This design was run with a modified .lib file in place of the original IHP SG13G2 PDK's. Gate delays, capacitances and power were changed (see the excerpt below), so these are not the results of the original IHP SG13G2. The PDK's .lef, .gds and wire RC files are unchanged.

[config.mk]
export PLATFORM = ihp-sg13g2
export DESIGN_NAME = ripple_count_monitor_flat
export DESIGN_NICKNAME = d
export VERILOG_FILES = /design/src/rtl/ripple_mon_pkg.sv /design/src/rtl/ripple_count_monitor_if.sv /design/src/rtl/ripple_count_monitor_sync_chain.sv /design/src/rtl/ripple_count_monitor.sv /design/src/flat_wrapper.sv
export SDC_FILE = /design/constraint.sdc
export NUM_CORES = 1
export LEC_CHECK = 0
export BUFFER_PORTS_ARGS = -buffer_cell sg13g2_buf_2
export CORE_MARGIN = 22
export CORE_UTILIZATION = 25
export DETAILED_ROUTE_END_ITERATION = 10
export LIB_FILES = /design/modified/sg13g2_stdcell_typ_1p20V_25C.lib
export PLACE_DENSITY = 0.41
export SLEW_MARGIN = 20
export SYNTH_ARGS = -nofsm -noshare
export SYNTH_HDL_FRONTEND = slang
export SYNTH_SLANG_ARGS = --single-unit
export TNS_END_PERCENT = 10
[constraint.sdc]
create_clock -name clk -period 2.9 [get_ports clk]
set_input_delay 0.58 -clock clk [delete_from_list [all_inputs] [get_ports clk]]
set_output_delay 0.58 -clock clk [all_outputs]
set_load 0.005 [all_outputs]
[src/rtl/ripple_mon_pkg.sv]
// ============================================================================
//  Module   : ripple_mon_pkg
//  Purpose  : Shared types and constants for the ripple counter monitor.
//             Holds the FSM state encoding and the minimum synchronizer
//             depth.
//  Ports    : none (package)
//  Revision : 1.0 - initial release
// ============================================================================
`default_nettype none

package ripple_mon_pkg;

  typedef enum logic [1:0] {
    ST_IDLE  = 2'd0,
    ST_ARMED = 2'd1,
    ST_HIT   = 2'd2
  } state_t;

  // Fewer than two flops does not give metastability protection.
  localparam int SYNC_STAGES_MIN = 2;

endpackage

`default_nettype wire

[src/rtl/ripple_count_monitor_if.sv]
// ============================================================================
//  Module   : ripple_count_monitor_if
//  Purpose  : Groups the monitor's data and control signals.
//             master drives count/target/arm/clear; slave (the monitor)
//             drives the filtered count, status and wrap counter.
//  Ports    : none (interface); parameters WIDTH, WRAP_CNT_W
//  Revision : 1.0 - initial release
// ============================================================================
`default_nettype none

interface ripple_count_monitor_if #(
  parameter int WIDTH      = 4,
  parameter int WRAP_CNT_W = 8
);

  logic [WIDTH-1:0]      count_in;
  logic [WIDTH-1:0]      target;
  logic                  arm;
  logic                  clear;
  logic [WIDTH-1:0]      stable_cnt;
  logic                  valid;
  logic                  match_pulse;
  logic                  hit;
  logic                  busy;
  logic [WRAP_CNT_W-1:0] wrap_cnt;

  modport master (
    output count_in, target, arm, clear,
    input  stable_cnt, valid, match_pulse, hit, busy, wrap_cnt
  );

  modport slave (
    input  count_in, target, arm, clear,
    output stable_cnt, valid, match_pulse, hit, busy, wrap_cnt
  );

endinterface

`default_nettype wire

[src/rtl/ripple_count_monitor_sync_chain.sv]
// ============================================================================
//  Module   : sync_chain
//  Purpose  : WIDTH-bit wide, STAGES-deep flop chain bringing an
//             asynchronous bus into the clk domain (all bits in parallel).
//  Ports    : clk  - system clock
//             rst  - asynchronous active-high reset, clears every stage
//             d_i  - asynchronous input bus
//             q_o  - output of the last stage
//  Revision : 1.0 - initial release
// ============================================================================
`default_nettype none

module sync_chain #(
  parameter int WIDTH  = 4,
  parameter int STAGES = 2
) (
  input  logic             clk,
  input  logic             rst,
  input  logic [WIDTH-1:0] d_i,
  output logic [WIDTH-1:0] q_o
);

  logic [WIDTH-1:0] stage_q [STAGES];

  always_ff @(posedge clk or posedge rst) begin
    if (rst) begin
      for (int i = 0; i < STAGES; i++) begin
        stage_q[i] <= '0;
      end
    end else begin
      stage_q[0] <= d_i;
      for (int i = 1; i < STAGES; i++) begin
        stage_q[i] <= stage_q[i-1];
      end
    end
  end

  assign q_o = stage_q[STAGES-1];

endmodule

`default_nettype wire

[src/rtl/ripple_count_monitor.sv]
// ============================================================================
//  Module   : ripple_count_monitor
//  Purpose  : Resamples a ripple counter, accepts only values seen equal on
//             two consecutive synchronized samples, flags a programmable
//             target through an IDLE/ARMED/HIT FSM and optionally counts
//             all-ones -> zero wrap-arounds.
//  Ports    : clk  - system clock
//             rst  - asynchronous active-high reset
//             bus  - ripple_count_monitor_if.slave
//                    (count_in, target, arm, clear in;
//                     stable_cnt, valid, match_pulse, hit, busy, wrap_cnt out)
//  Config   : RIPPLE_MON_WRAP_CNT_EN - when defined, builds the saturating
//             wrap counter; otherwise wrap_cnt is tied to zero.
//  Revision : 1.0 - initial release
// ============================================================================
`default_nettype none

module ripple_count_monitor
  import ripple_mon_pkg::*;
#(
  parameter int WIDTH       = 4,
  parameter int SYNC_STAGES = 2,
  parameter int WRAP_CNT_W  = 8
) (
  input  logic                   clk,
  input  logic                   rst,
  ripple_count_monitor_if.slave  bus
);

  // Depth is clamped so a too-small parameter still yields a real synchronizer.
  localparam int STAGES   = (SYNC_STAGES < SYNC_STAGES_MIN) ? SYNC_STAGES_MIN : SYNC_STAGES;
  // Samples needed before s_cnt and s_prev both hold post-reset input data.
  localparam int FILL_MAX = STAGES + 1;
  localparam int FILL_W   = $clog2(FILL_MAX + 1);

  logic [WIDTH-1:0]  s_cnt;
  logic [WIDTH-1:0]  s_prev_q;
  logic [WIDTH-1:0]  stable_q;
  logic [WIDTH-1:0]  tgt_q;
  logic [FILL_W-1:0] fill_q;
  logic              valid_q;
  logic              match_pulse_q;
  logic              hit_q;
  logic              busy_q;
  state_t            state_q;

  logic              primed;
  logic              accept;
  logic              is_match;

  sync_chain #(
    .WIDTH  (WIDTH),
    .STAGES (STAGES)
  ) u_sync (
    .clk (clk),
    .rst (rst),
    .d_i (bus.count_in),
    .q_o (s_cnt)
  );

  // The zeros flushed out of the reset pipeline must not be mistaken for a
  // stable pair, so the filter only looks at pairs once the chain has filled.
  assign primed   = (fill_q == FILL_W'(FILL_MAX));
  assign accept   = primed && (s_cnt == s_prev_q) && (!valid_q || (s_cnt != stable_q));
  assign is_match = accept && (s_cnt == tgt_q);

  // Glitch filter
  always_ff @(posedge clk or posedge rst) begin
    if (rst) begin
      fill_q   <= '0;
      s_prev_q <= '0;
      stable_q <= '0;
      valid_q  <= 1'b0;
    end else begin
      s_prev_q <= s_cnt;
      if (!primed) begin
        fill_q <= fill_q + FILL_W'(1);
      end
      if (accept) begin
        stable_q <= s_cnt;
        valid_q  <= 1'b1;
      end
    end
  end

  // Arm/hit FSM; clear always wins over arm and over a match.
  always_ff @(posedge clk or posedge rst) begin
    if (rst) begin
      state_q       <= ST_IDLE;
      tgt_q         <= '0;
      match_pulse_q <= 1'b0;
      hit_q         <= 1'b0;
      busy_q        <= 1'b0;
    end else begin
      match_pulse_q <= 1'b0;
      case (state_q)
        ST_IDLE: begin
          if (bus.arm) begin
            tgt_q <= bus.target;
          end
          if (bus.arm && !bus.clear) begin
            state_q <= ST_ARMED;
            busy_q  <= 1'b1;
          end
        end
        ST_ARMED: begin
          if (bus.clear) begin
            state_q <= ST_IDLE;
            busy_q  <= 1'b0;
          end else if (is_match) begin
            state_q       <= ST_HIT;
            busy_q        <= 1'b0;
            hit_q         <= 1'b1;
            match_pulse_q <= 1'b1;
          end
        end
        ST_HIT: begin
          if (bus.clear) begin
            state_q <= ST_IDLE;
            hit_q   <= 1'b0;
          end
        end
        default: begin
          state_q <= ST_IDLE;
          hit_q   <= 1'b0;
          busy_q  <= 1'b0;
        end
      endcase
    end
  end

`ifdef RIPPLE_MON_WRAP_CNT_EN
  logic [WRAP_CNT_W-1:0] wrap_q;
  logic [WRAP_CNT_W-1:0] wrap_d;

  // Only a direct all-ones -> zero step counts; skipped values do not.
  always_comb begin
    wrap_d = wrap_q;
    if (accept && (stable_q == '1) && (s_cnt == '0) && (wrap_q != '1)) begin
      wrap_d = wrap_q + WRAP_CNT_W'(1);
    end
  end

  always_ff @(posedge clk or posedge rst) begin
    if (rst) begin
      wrap_q <= '0;
    end else begin
      wrap_q <= wrap_d;
    end
  end

  assign bus.wrap_cnt = wrap_q;
`else
  assign bus.wrap_cnt = '0;
`endif

  assign bus.stable_cnt  = stable_q;
  assign bus.valid       = valid_q;
  assign bus.match_pulse = match_pulse_q;
  assign bus.hit         = hit_q;
  assign bus.busy        = busy_q;

endmodule

`default_nettype wire

[src/flat_wrapper.sv]
// flat-port wrapper written by rule: the top's interface ports become plain ports
module ripple_count_monitor_flat import ripple_mon_pkg::*;
#(
  parameter int WIDTH       = 4,
  parameter int SYNC_STAGES = 2,
  parameter int WRAP_CNT_W  = 8
)
  (clk, rst, bus_count_in, bus_target, bus_arm, bus_clear, bus_stable_cnt, bus_valid, bus_match_pulse, bus_hit, bus_busy, bus_wrap_cnt);
  ripple_count_monitor_if #(.WIDTH(WIDTH), .WRAP_CNT_W(WRAP_CNT_W)) bus_i ();
  input  logic clk;
  input  logic rst;
  input wire logic [$bits(bus_i.count_in)-1:0] bus_count_in;
  input wire logic [$bits(bus_i.target)-1:0] bus_target;
  input wire logic [$bits(bus_i.arm)-1:0] bus_arm;
  input wire logic [$bits(bus_i.clear)-1:0] bus_clear;
  output wire logic [$bits(bus_i.stable_cnt)-1:0] bus_stable_cnt;
  output wire logic [$bits(bus_i.valid)-1:0] bus_valid;
  output wire logic [$bits(bus_i.match_pulse)-1:0] bus_match_pulse;
  output wire logic [$bits(bus_i.hit)-1:0] bus_hit;
  output wire logic [$bits(bus_i.busy)-1:0] bus_busy;
  output wire logic [$bits(bus_i.wrap_cnt)-1:0] bus_wrap_cnt;
  assign bus_i.count_in = bus_count_in;
  assign bus_i.target = bus_target;
  assign bus_i.arm = bus_arm;
  assign bus_i.clear = bus_clear;
  assign bus_stable_cnt = bus_i.stable_cnt;
  assign bus_valid = bus_i.valid;
  assign bus_match_pulse = bus_i.match_pulse;
  assign bus_hit = bus_i.hit;
  assign bus_busy = bus_i.busy;
  assign bus_wrap_cnt = bus_i.wrap_cnt;
  ripple_count_monitor #(.WIDTH(WIDTH), .SYNC_STAGES(SYNC_STAGES), .WRAP_CNT_W(WRAP_CNT_W)) u_core (.clk(clk), .rst(rst), .bus(bus_i));
endmodule
[ihp-sg13g2_excerpts/config.mk]
# From ihp-sg13g2/config.mk (excerpt)
# The design's config.mk overrides what is set with ?=.
export DONT_USE_CELLS += \
sg13g2_lgcp_1 \
sg13g2_sighold \
sg13g2_slgcp_1 \
sg13g2_dfrbp_2
export CORE_MARGIN ?= 17.5
export PLACE_DENSITY ?= 0.65
export MIN_ROUTING_LAYER    ?= Metal2
export MAX_ROUTING_LAYER    ?= Metal5
[ihp-sg13g2_excerpts/tech.lef]
# From ihp-sg13g2/lef/sg13g2_tech.lef (excerpt)
LAYER Metal1
  TYPE ROUTING ;
  DIRECTION HORIZONTAL ;
  PITCH 0.42 ;
  WIDTH 0.16 ;
END Metal1
LAYER Metal2
  TYPE ROUTING ;
  DIRECTION VERTICAL ;
  PITCH 0.48 ;
  WIDTH 0.20 ;
END Metal2
LAYER Metal3
  TYPE ROUTING ;
  DIRECTION HORIZONTAL ;
  PITCH 0.42 ;
  WIDTH 0.20 ;
END Metal3
LAYER Metal4
  TYPE ROUTING ;
  DIRECTION VERTICAL ;
  PITCH 0.48 ;
  WIDTH 0.20 ;
END Metal4
LAYER Metal5
  TYPE ROUTING ;
  DIRECTION HORIZONTAL ;
  PITCH 0.42 ;
  WIDTH 0.20 ;
END Metal5
# From ihp-sg13g2/lef/sg13g2_stdcell.lef (excerpt)
SITE CoreSite
  CLASS CORE ;
  SIZE 0.48 BY 3.78 ;
END CoreSite
[ihp-sg13g2_excerpts/setRC.tcl]
# From ihp-sg13g2/setRC.tcl (excerpt)
# kohm/um and pF/um, for estimates until the routed wires are extracted.
set_layer_rc -layer Metal2 -resistance 2.53519E-03 -capacitance 1.69121E-04
set_layer_rc -layer Metal3 -resistance 1.54329E-03 -capacitance 1.82832E-04
set_layer_rc -layer Metal4 -resistance 6.31424E-04 -capacitance 1.66454E-04
set_layer_rc -layer Metal5 -resistance 6.84051E-04 -capacitance 8.57431E-05
set_wire_rc -signal -resistance 2.07259E-03 -capacitance 1.73072E-04
set_wire_rc -clock -resistance 2.48603E-03 -capacitance 1.44812E-04
[ihp-sg13g2_excerpts/modified/cells.lib]
/* modified .lib (not the original values) */
/* Excerpt of the modified library that the flow read. Cells: for some kinds of gate, the type with
   the most instances after synthesis. Some cells of the worst setup path after layout are included.
   Some of that path's arcs have their delay table, with only the index points near the path's slews
   and loads. Where several tables fit an arc's edges, the slowest sets its delay; tables that set
   no delay on this path are left out. Further tables are examples, with their first few index
   points only. Other cells, attributes and tables are omitted. */
/* /design/modified/sg13g2_stdcell_typ_1p20V_25C.lib (modified) */
library (sg13g2_stdcell_typ_1p20V_25C) {
  delay_model : table_lookup;
  capacitive_load_unit (1,pf);
  leakage_power_unit : "1pW";
  time_unit : "1ns";
  voltage_unit : "1V";
  nom_voltage : 1.2;
  power_lut_template (POWER_7x7ds1) {
    variable_1 : input_transition_time;
    variable_2 : total_output_net_capacitance;
  }
  lu_table_template (TIMING_DELAY_7x7ds1) {
    variable_1 : input_net_transition;
    variable_2 : total_output_net_capacitance;
  }
  power_lut_template (passive_POWER_7x1ds1) {
    variable_1 : input_transition_time;
  }
  cell (sg13g2_a21oi_1) {
    area : 9.072;
    cell_leakage_power : 68.6862;
    pin (Y) {
      direction : "output";
      function : "!((A1*A2)+B1)";
      timing () {
        related_pin : "A1";
        timing_sense : negative_unate;
        timing_type : combinational;
        cell_rise (TIMING_DELAY_7x7ds1) {
          index_1 ("0.0186, 0.0966, 0.174");
          index_2 ("0.001, 0.0234, 0.039");
          values ( \
            "0.0633288, 0.241249, 0.362794", \
            "0.0980745, 0.285069, 0.407186", \
            "0.117094, 0.32191, 0.445581" \
          );
        }
      }
    }
    pin (A1) {
      direction : "input";
      capacitance : 0.00271253;
    }
    pin (A2) {
      direction : "input";
      capacitance : 0.00274454;
    }
    pin (B1) {
      direction : "input";
      capacitance : 0.00259046;
    }
  }
  cell (sg13g2_and2_1) {
    area : 9.072;
    cell_leakage_power : 119.721;
    pin (X) {
      direction : "output";
      function : "(A*B)";
    }
    pin (A) {
      direction : "input";
      capacitance : 0.00261884;
    }
    pin (B) {
      direction : "input";
      capacitance : 0.0026122;
    }
  }
  cell (sg13g2_and4_1) {
    area : 14.5152;
    pin (X) {
      direction : "output";
      function : "(A*B*C*D)";
      timing () {
        related_pin : "D";
        timing_sense : positive_unate;
        timing_type : combinational;
        cell_rise (TIMING_DELAY_7x7ds1) {
          index_1 ("0.0186, 0.0966, 0.174");
          index_2 ("0.001, 0.0234, 0.039");
          values ( \
            "0.203917, 0.324872, 0.391341", \
            "0.244724, 0.366238, 0.432522", \
            "0.274695, 0.397736, 0.464004" \
          );
        }
      }
    }
    pin (A) {
      direction : "input";
      capacitance : 0.00244086;
    }
    pin (B) {
      direction : "input";
      capacitance : 0.00257066;
    }
    pin (C) {
      direction : "input";
      capacitance : 0.00256593;
    }
    pin (D) {
      direction : "input";
      capacitance : 0.00257412;
    }
  }
  cell (sg13g2_buf_1) {
    area : 7.2576;
    cell_leakage_power : 113.627;
    pin (X) {
      direction : "output";
      function : "A";
      timing () {
        related_pin : "A";
        timing_sense : positive_unate;
        timing_type : combinational;
        cell_rise (TIMING_DELAY_7x7ds1) {
          index_1 ("0.0186, 0.0966, 0.174");
          index_2 ("0.001, 0.0234");
          values ( \
            "0.055168, 0.128", \
            "0.0921015, 0.165643", \
            "0.115205, 0.189565" \
          );
        }
      }
    }
    pin (A) {
      direction : "input";
      capacitance : 0.00194652;
    }
  }
  cell (sg13g2_dfrbpq_1) {
    area : 48.9888;
    cell_leakage_power : 280.784;
    pin (Q) {
      direction : "output";
      function : "IQ";
      timing () {
        related_pin : "CLK";
        timing_sense : non_unate;
        timing_type : rising_edge;
        cell_fall (TIMING_DELAY_7x7ds1) {
          index_1 ("0.0186, 0.0966");
          index_2 ("0.0234, 0.039");
          values ( \
            "0.196571, 0.229107", \
            "0.232042, 0.264707" \
          );
        }
      }
    }
    pin (CLK) {
      direction : "input";
      capacitance : 0.00315744;
      internal_power () {
        rise_power (passive_POWER_7x1ds1) {
          index_1 ("0.0186, 0.0966, 0.174");
          values ( \
            "0.00850604, 0.00820859, 0.00822891" \
          );
        }
      }
    }
    pin (D) {
      direction : "input";
      capacitance : 0.00161837;
    }
    pin (RESET_B) {
      direction : "input";
      capacitance : 0.00579879;
    }
    ff (IQ,IQN) {
      clear : "RESET_B'";
      clocked_on : "CLK";
      next_state : "D";
    }
  }
  cell (sg13g2_inv_1) {
    area : 5.4432;
    cell_leakage_power : 43.4722;
    pin (Y) {
      direction : "output";
      function : "!(A)";
      timing () {
        related_pin : "A";
        timing_sense : negative_unate;
        timing_type : combinational;
        cell_rise (TIMING_DELAY_7x7ds1) {
          index_1 ("0.0186, 0.0966");
          index_2 ("0.001, 0.0234");
          values ( \
            "0.0222099, 0.0916887", \
            "0.0430201, 0.137569" \
          );
        }
      }
    }
    pin (A) {
      direction : "input";
      capacitance : 0.00283878;
    }
  }
  cell (sg13g2_mux2_1) {
    area : 18.144;
    cell_leakage_power : 179.827;
    pin (X) {
      direction : "output";
      function : "(!S*A0)+(S*A1)";
      timing () {
        related_pin : "A0";
        timing_sense : positive_unate;
        timing_type : combinational;
        cell_rise (TIMING_DELAY_7x7ds1) {
          index_1 ("0.0186, 0.0966, 0.174");
          index_2 ("0.001, 0.0234");
          values ( \
            "0.0909821, 0.172309", \
            "0.13188, 0.213591", \
            "0.159711, 0.24245" \
          );
        }
      }
      internal_power () {
        related_pin : "S";
        rise_power (POWER_7x7ds1) {
          index_1 ("0.0186, 0.0966, 0.174");
          index_2 ("0.001, 0.0234");
          values ( \
            "0.0107106, 0.0111597", \
            "0.0106028, 0.0110291", \
            "0.010566, 0.0109088" \
          );
        }
      }
    }
    pin (A0) {
      direction : "input";
      capacitance : 0.00255811;
    }
    pin (A1) {
      direction : "input";
      capacitance : 0.00265384;
    }
    pin (S) {
      direction : "input";
      capacitance : 0.00464629;
    }
  }
  cell (sg13g2_nand2b_1) {
    area : 9.072;
    cell_leakage_power : 108.039;
    pin (Y) {
      direction : "output";
      function : "!(!A_N*B)";
      timing () {
        related_pin : "A_N";
        timing_sense : positive_unate;
        timing_type : combinational;
        cell_rise (TIMING_DELAY_7x7ds1) {
          index_1 ("0.0186, 0.0966");
          index_2 ("0.001, 0.0234");
          values ( \
            "0.0635497, 0.143427", \
            "0.104238, 0.184812" \
          );
        }
      }
    }
    pin (A_N) {
      direction : "input";
      capacitance : 0.0022646;
    }
    pin (B) {
      direction : "input";
      capacitance : 0.00305562;
    }
  }
  cell (sg13g2_nor2_1) {
    area : 7.2576;
    cell_leakage_power : 46.4372;
    pin (Y) {
      direction : "output";
      function : "!(A+B)";
    }
    pin (A) {
      direction : "input";
      capacitance : 0.0026758;
    }
    pin (B) {
      direction : "input";
      capacitance : 0.00256877;
    }
  }
  cell (sg13g2_nor4_2) {
    area : 21.7728;
    pin (Y) {
      direction : "output";
      function : "!(A+B+C+D)";
      timing () {
        related_pin : "A";
        timing_sense : negative_unate;
        timing_type : combinational;
        cell_rise (TIMING_DELAY_7x7ds1) {
          index_1 ("0.0186, 0.0966");
          index_2 ("0.001, 0.0468, 0.078");
          values ( \
            "0.116764, 0.40542, 0.599019", \
            "0.143493, 0.432726, 0.62702" \
          );
        }
      }
    }
    pin (A) {
      direction : "input";
      capacitance : 0.00506781;
    }
    pin (B) {
      direction : "input";
      capacitance : 0.0050311;
    }
    pin (C) {
      direction : "input";
      capacitance : 0.00499141;
    }
    pin (D) {
      direction : "input";
      capacitance : 0.00486989;
    }
  }
  cell (sg13g2_o21ai_1) {
    area : 9.072;
    cell_leakage_power : 94.98;
    pin (Y) {
      direction : "output";
      function : "!((A1+A2)*B1)";
      timing () {
        related_pin : "A1";
        timing_sense : negative_unate;
        timing_type : combinational;
        cell_rise (TIMING_DELAY_7x7ds1) {
          index_1 ("0.0186, 0.0966");
          index_2 ("0.001, 0.0234");
          values ( \
            "0.0935781, 0.313078", \
            "0.133488, 0.358445" \
          );
        }
      }
    }
    pin (A1) {
      direction : "input";
      capacitance : 0.00364127;
    }
    pin (A2) {
      direction : "input";
      capacitance : 0.00360785;
    }
    pin (B1) {
      direction : "input";
      capacitance : 0.0034664;
    }
  }
  cell (sg13g2_or2_1) {
    area : 9.072;
    cell_leakage_power : 59.7454;
    pin (X) {
      direction : "output";
      function : "(A+B)";
      timing () {
        related_pin : "A";
        timing_sense : positive_unate;
        timing_type : combinational;
        cell_rise (TIMING_DELAY_7x7ds1) {
          index_1 ("0.0186, 0.0966");
          index_2 ("0.001, 0.0234");
          values ( \
            "0.059185, 0.128458", \
            "0.0982069, 0.168029" \
          );
        }
      }
    }
    pin (A) {
      direction : "input";
      capacitance : 0.00212313;
    }
    pin (B) {
      direction : "input";
      capacitance : 0.00197552;
    }
  }
  cell (sg13g2_tielo) {
    area : 7.2576;
    cell_leakage_power : 53.2202;
    pin (L_LO) {
      direction : "output";
      function : "0";
    }
  }
  cell (sg13g2_xor2_1) {
    area : 14.5152;
    cell_leakage_power : 155.246;
    pin (X) {
      direction : "output";
      function : "(A^B)";
      timing () {
        related_pin : "A";
        timing_sense : positive_unate;
        timing_type : combinational;
        when : "!B";
        cell_fall (TIMING_DELAY_7x7ds1) {
          index_1 ("0.0186, 0.0966");
          index_2 ("0.001, 0.0234, 0.039");
          values ( \
            "0.0771381, 0.131287, 0.162452", \
            "0.102592, 0.157634, 0.188953" \
          );
        }
      }
      internal_power () {
        related_pin : "B";
        rise_power (POWER_7x7ds1) {
          index_1 ("0.0186, 0.0966");
          index_2 ("0.001, 0.0234");
          values ( \
            "0.00660518, 0.00621598", \
            "0.00595742, 0.00590582" \
          );
        }
      }
    }
    pin (A) {
      direction : "input";
      capacitance : 0.00591763;
    }
    pin (B) {
      direction : "input";
      capacitance : 0.00528968;
    }
  }
}
(results with the modified .lib)
; Use of the excerpt's cells after synthesis
[synth_cells_by_type]
columns = cell, count, total_area_um2
row1 = dfrbpq_1, 28, 1371.7
row2 = xor2_1, 10, 145.2
row3 = buf_1, 8, 58.1
row4 = mux2_1, 7, 127.0
row5 = and2_1, 3, 27.2
row6 = nand2b_1, 3, 27.2
row7 = o21ai_1, 3, 27.2
row8 = inv_1, 3, 16.3
row9 = and4_1, 2, 29.0
row10 = a21oi_1, 2, 18.1
row11 = nor2_1, 2, 14.5
row12 = nor4_2, 1, 21.8
row13 = or2_1, 1, 9.1
row14 = tielo, 1, 7.3
row15 = other types (9), 12, 137.9
row16 = total, 86, 2037.5

; Cell delays on the worst setup path of the routed design
; Extracted parasitics: loads include the wires, and delays are computed at the effective capacitance, not at the whole load.
[layout_path_start]
path_kind = register -> register
launch_clock_arrival_ns = 0.2130
[layout_path_arcs]
columns = cell, pins, edge_in_out, wire_delay_in_ns, input_transition_ns, fanout, load_pF, arc_delay_ns, t_out_ns
row1 = dfrbpq_1, CLK -> Q, rise -> fall, 0.0000, 0.0523, 5, 0.0294, 0.2242, 0.4372
row2 = xor2_1, A -> X, fall -> fall, 0.0004, 0.0901, 1, 0.0060, 0.1128, 0.5504
row3 = nor4_2, A -> Y, fall -> rise, 0.0000, 0.0558, 1, 0.0077, 0.1716, 0.7220
row4 = and4_1, D -> X, rise -> rise, 0.0001, 0.1326, 3, 0.0144, 0.3316, 1.0538
row5 = and4_1, B -> X, rise -> rise, 0.0001, 0.1186, 2, 0.0058, 0.2652, 1.3191
row6 = nand2b_1, A_N -> Y, rise -> rise, 0.0000, 0.0716, 1, 0.0018, 0.0941, 1.4132
[layout_path_end]
t_arrival_ns = 1.4132
t_required_ns = 3.0068
slack_ns = 1.5936

(results with the modified .lib)
==> results_dict.tcl <==
set metrics [dict create \
    status "complete, no violations" \
    drcViolationCount 0 \
    fmax_ghz 0.765 \
    cp_max_fo 5 \
    slew_headroom 0.866 \
    cts_tree "done" \
    clk_pin_slew_ns 0.05 \
    cts_buffers 5 \
    period_needed_ns 1.31 \
    nets 127 \
    synthesis.area_sq_um 2040 \
    metal3_length_um 1550 \
    grt_overflow 0 \
    period_share 0.450 \
    cts_sinks 28 \
    dp_hpwl_um 2480 \
    slew_viol_final 0 \
    ys_warn_count 1 \
    peakVddDrop_uv 1370 \
    cp.required_ns 3.01 \
    placed_cells 108 \
    power_density_nw_per_um2 296 \
    synth_top_area_share 0.673 \
    antenna_cells 0 \
    syn_to_final_growth_pct 13.1 \
    cts-root-buf "buf_4" \
    grt_max_degree 9 \
    cap_violations 0 \
    portBuffers 19 \
    die_area_sq_um 18000 \
    finalHoldViolations 0 \
    synth_area_leaders "dfrbpq_1, xor2_1, mux2_1" \
    synthFlopType "dfrbpq_1" \
    die_w_um 134 \
    finish.utilization 0.295 \
    cts_hold_buf 0 \
    holdPathEnd "u_core.u_sync.q_o[0]" \
    yosysSeqAreaShare 0.673 \
    ios 28 \
    final.setup_skew_ns 0.00419 \
    startpoint_type "flop" \
    routed_wl_um 3090 \
    tightestPinTransition_ns 0.335 \
    finalNonFillerCells 113 \
    row_count 23 \
    crit_path_end_kind "flop" \
    r2r_end "u_core.bus.hit" \
    post-synth-top-count-cell "dfrbpq_1" \
    reg2reg_depth 5 \
    synth.avg_cell_area_sq_um 23.7 \
    r2r_setup_slack_ns 1.59 \
    fanout_violations 0 \
    yosys-top-cells-count "dfrbpq_1, xor2_1, buf_1, mux2_1" \
    cts_resized 0 \
    clock_latency_ns 0.22 \
    gp_congestion 0.487 \
    vias_per_cell 5.50 \
    core_area_sq_um 7800 \
    fin_hold_ws_ns 0.187 \
    num_vias 622 \
    setup_viol 0 \
    arrival_ns 1.41 \
    critical_path_class "reg -> reg" \
    cts_setup_buffers 0 \
    dr.pass1.iters 3 \
    first_global_vias 694 \
    die_h_um 134 \
    htreeDepth 2 \
    drt_iter0_drc 26 \
    rsz0062_at_grt "no" \
    ys_ff_latch 28 \
    wl_metal4_um 28 \
    drt-metal2-wl_um 1510 \
    finalSetupTns_ns 0 \
    whs_path_depth 0 \
    grt_pass1_wl_um 4620 \
    design_power_total_mw 0.683 \
    routedWlPerCell_um 27.4 \
    ant_nets 0 \
    min_path_type "reg -> reg" \
    yosys.area.top_type "dfrbpq_1" \
    num_tap_cells 0 \
    synth_cells 86 \
    cts_buffer_depth 2 \
    yosys.cell_types.count 23 \
    grtUsageTotal 0.0250 \
    hp-start "u_core.u_sync.stage_q[4]" \
    initial_core_util 0.261 \
    antenna_found_initial 0 \
    drive_gt1_frac 0.239 \
    worstReg2RegStart "u_core.u_sync.q_o[2]" \
    leakagePower_nw 319 \
]
per-stage QoR:
stage          setup WS [ns]  cell area (sq um)
6_report                1.59               2300
5_1_grt                 1.50               2300
4_1_cts                 1.57               2300
3_5_place_dp            1.39               2230
3_3_place_gp            1.40               2230
2_1_floorplan           1.53               2090
worst max-delay path, cell delays in order, from the launching register on:
cell,delay [ns]
dfrbpq_1,0.22
xor2_1,0.11
nor4_2,0.17
and4_1,0.33
and4_1,0.27
nand2b_1,0.09
report_power, final:
group | internal, mW | total, mW | switching (mW)
clock network | 0.0644 | 0.143 | 0.0781
registers | 0.432 | 0.454 | 0.0222
logic | 0.0533 | 0.0863 | 0.0330
total | 0.550 | 0.683 | 0.133
cell families after synthesis:
family                 synth area share
flip-flops                        0.673
AND/OR/NAND/NOR                   0.102
XOR/XNOR                         0.0855
buffers and inverters            0.0365
multiplexers                     0.0721
AO/OA/AOI/OAI                    0.0276
other                           0.00356
worst max-delay path by stage:
stage / from / to / cells after the start
after global routing: u_core.u_sync.q_o[2] / u_core.bus.hit / 5
after detailed placement: rst / u_core.bus.stable_cnt[2] / 4
after CTS: u_core.u_sync.q_o[2] / u_core.bus.hit / 5
after floorplan: rst / u_core.bus.busy / 1
after global placement: rst / u_core.bus.match_pulse / 4
final: u_core.u_sync.q_o[2] / u_core.bus.hit / 5
registers in the layout, indices dropped and copies added, names as in the netlist:
register / cells
u_core.bus.stable_cnt: 4
u_core.s_prev_q: 4
u_core.tgt_q: 4
u_core.u_sync.q_o: 4
u_core.u_sync.stage_q: 4
u_core.fill_q: 2
u_core.state_q: 2
u_core.bus.busy: 1
u_core.bus.hit: 1
u_core.bus.match_pulse: 1
u_core.bus.valid: 1
metal layers:
layer	GRT usage	share of wire	vias up
Metal5	0	0	-
Metal4	0	0.0090	0
Metal3	0.0436	0.50	4
Metal2	0.0581	0.49	270
Metal1	-	-	348
final cells by class:
type / instances / area [sq um]
inverter: 3 / 16.3
tie: 8 / 58.1
clock buffer: 5 / 72.6
sequential: 28 / 1370
fill: 523 / 5500
multi-input combinational: 46 / 584
timing repair buffer: 23 / 201
placed cells by master, fill, tap and decap left out, types with 2 or more instances in the layout:
master	count
buf_1	4
buf_4	5
and4_1	2
inv_1	3
nand3_1	2
and2_1	3
dfrbpq_1	28
nor2_1	2
buf_2	19
a21oi_1	2
nand2_1	2
o21ai_1	3
xnor2_1	2
xor2_1	10
tielo	8
nand2b_1	3
mux2_1	7
Power figures use the tool's default switching activity.
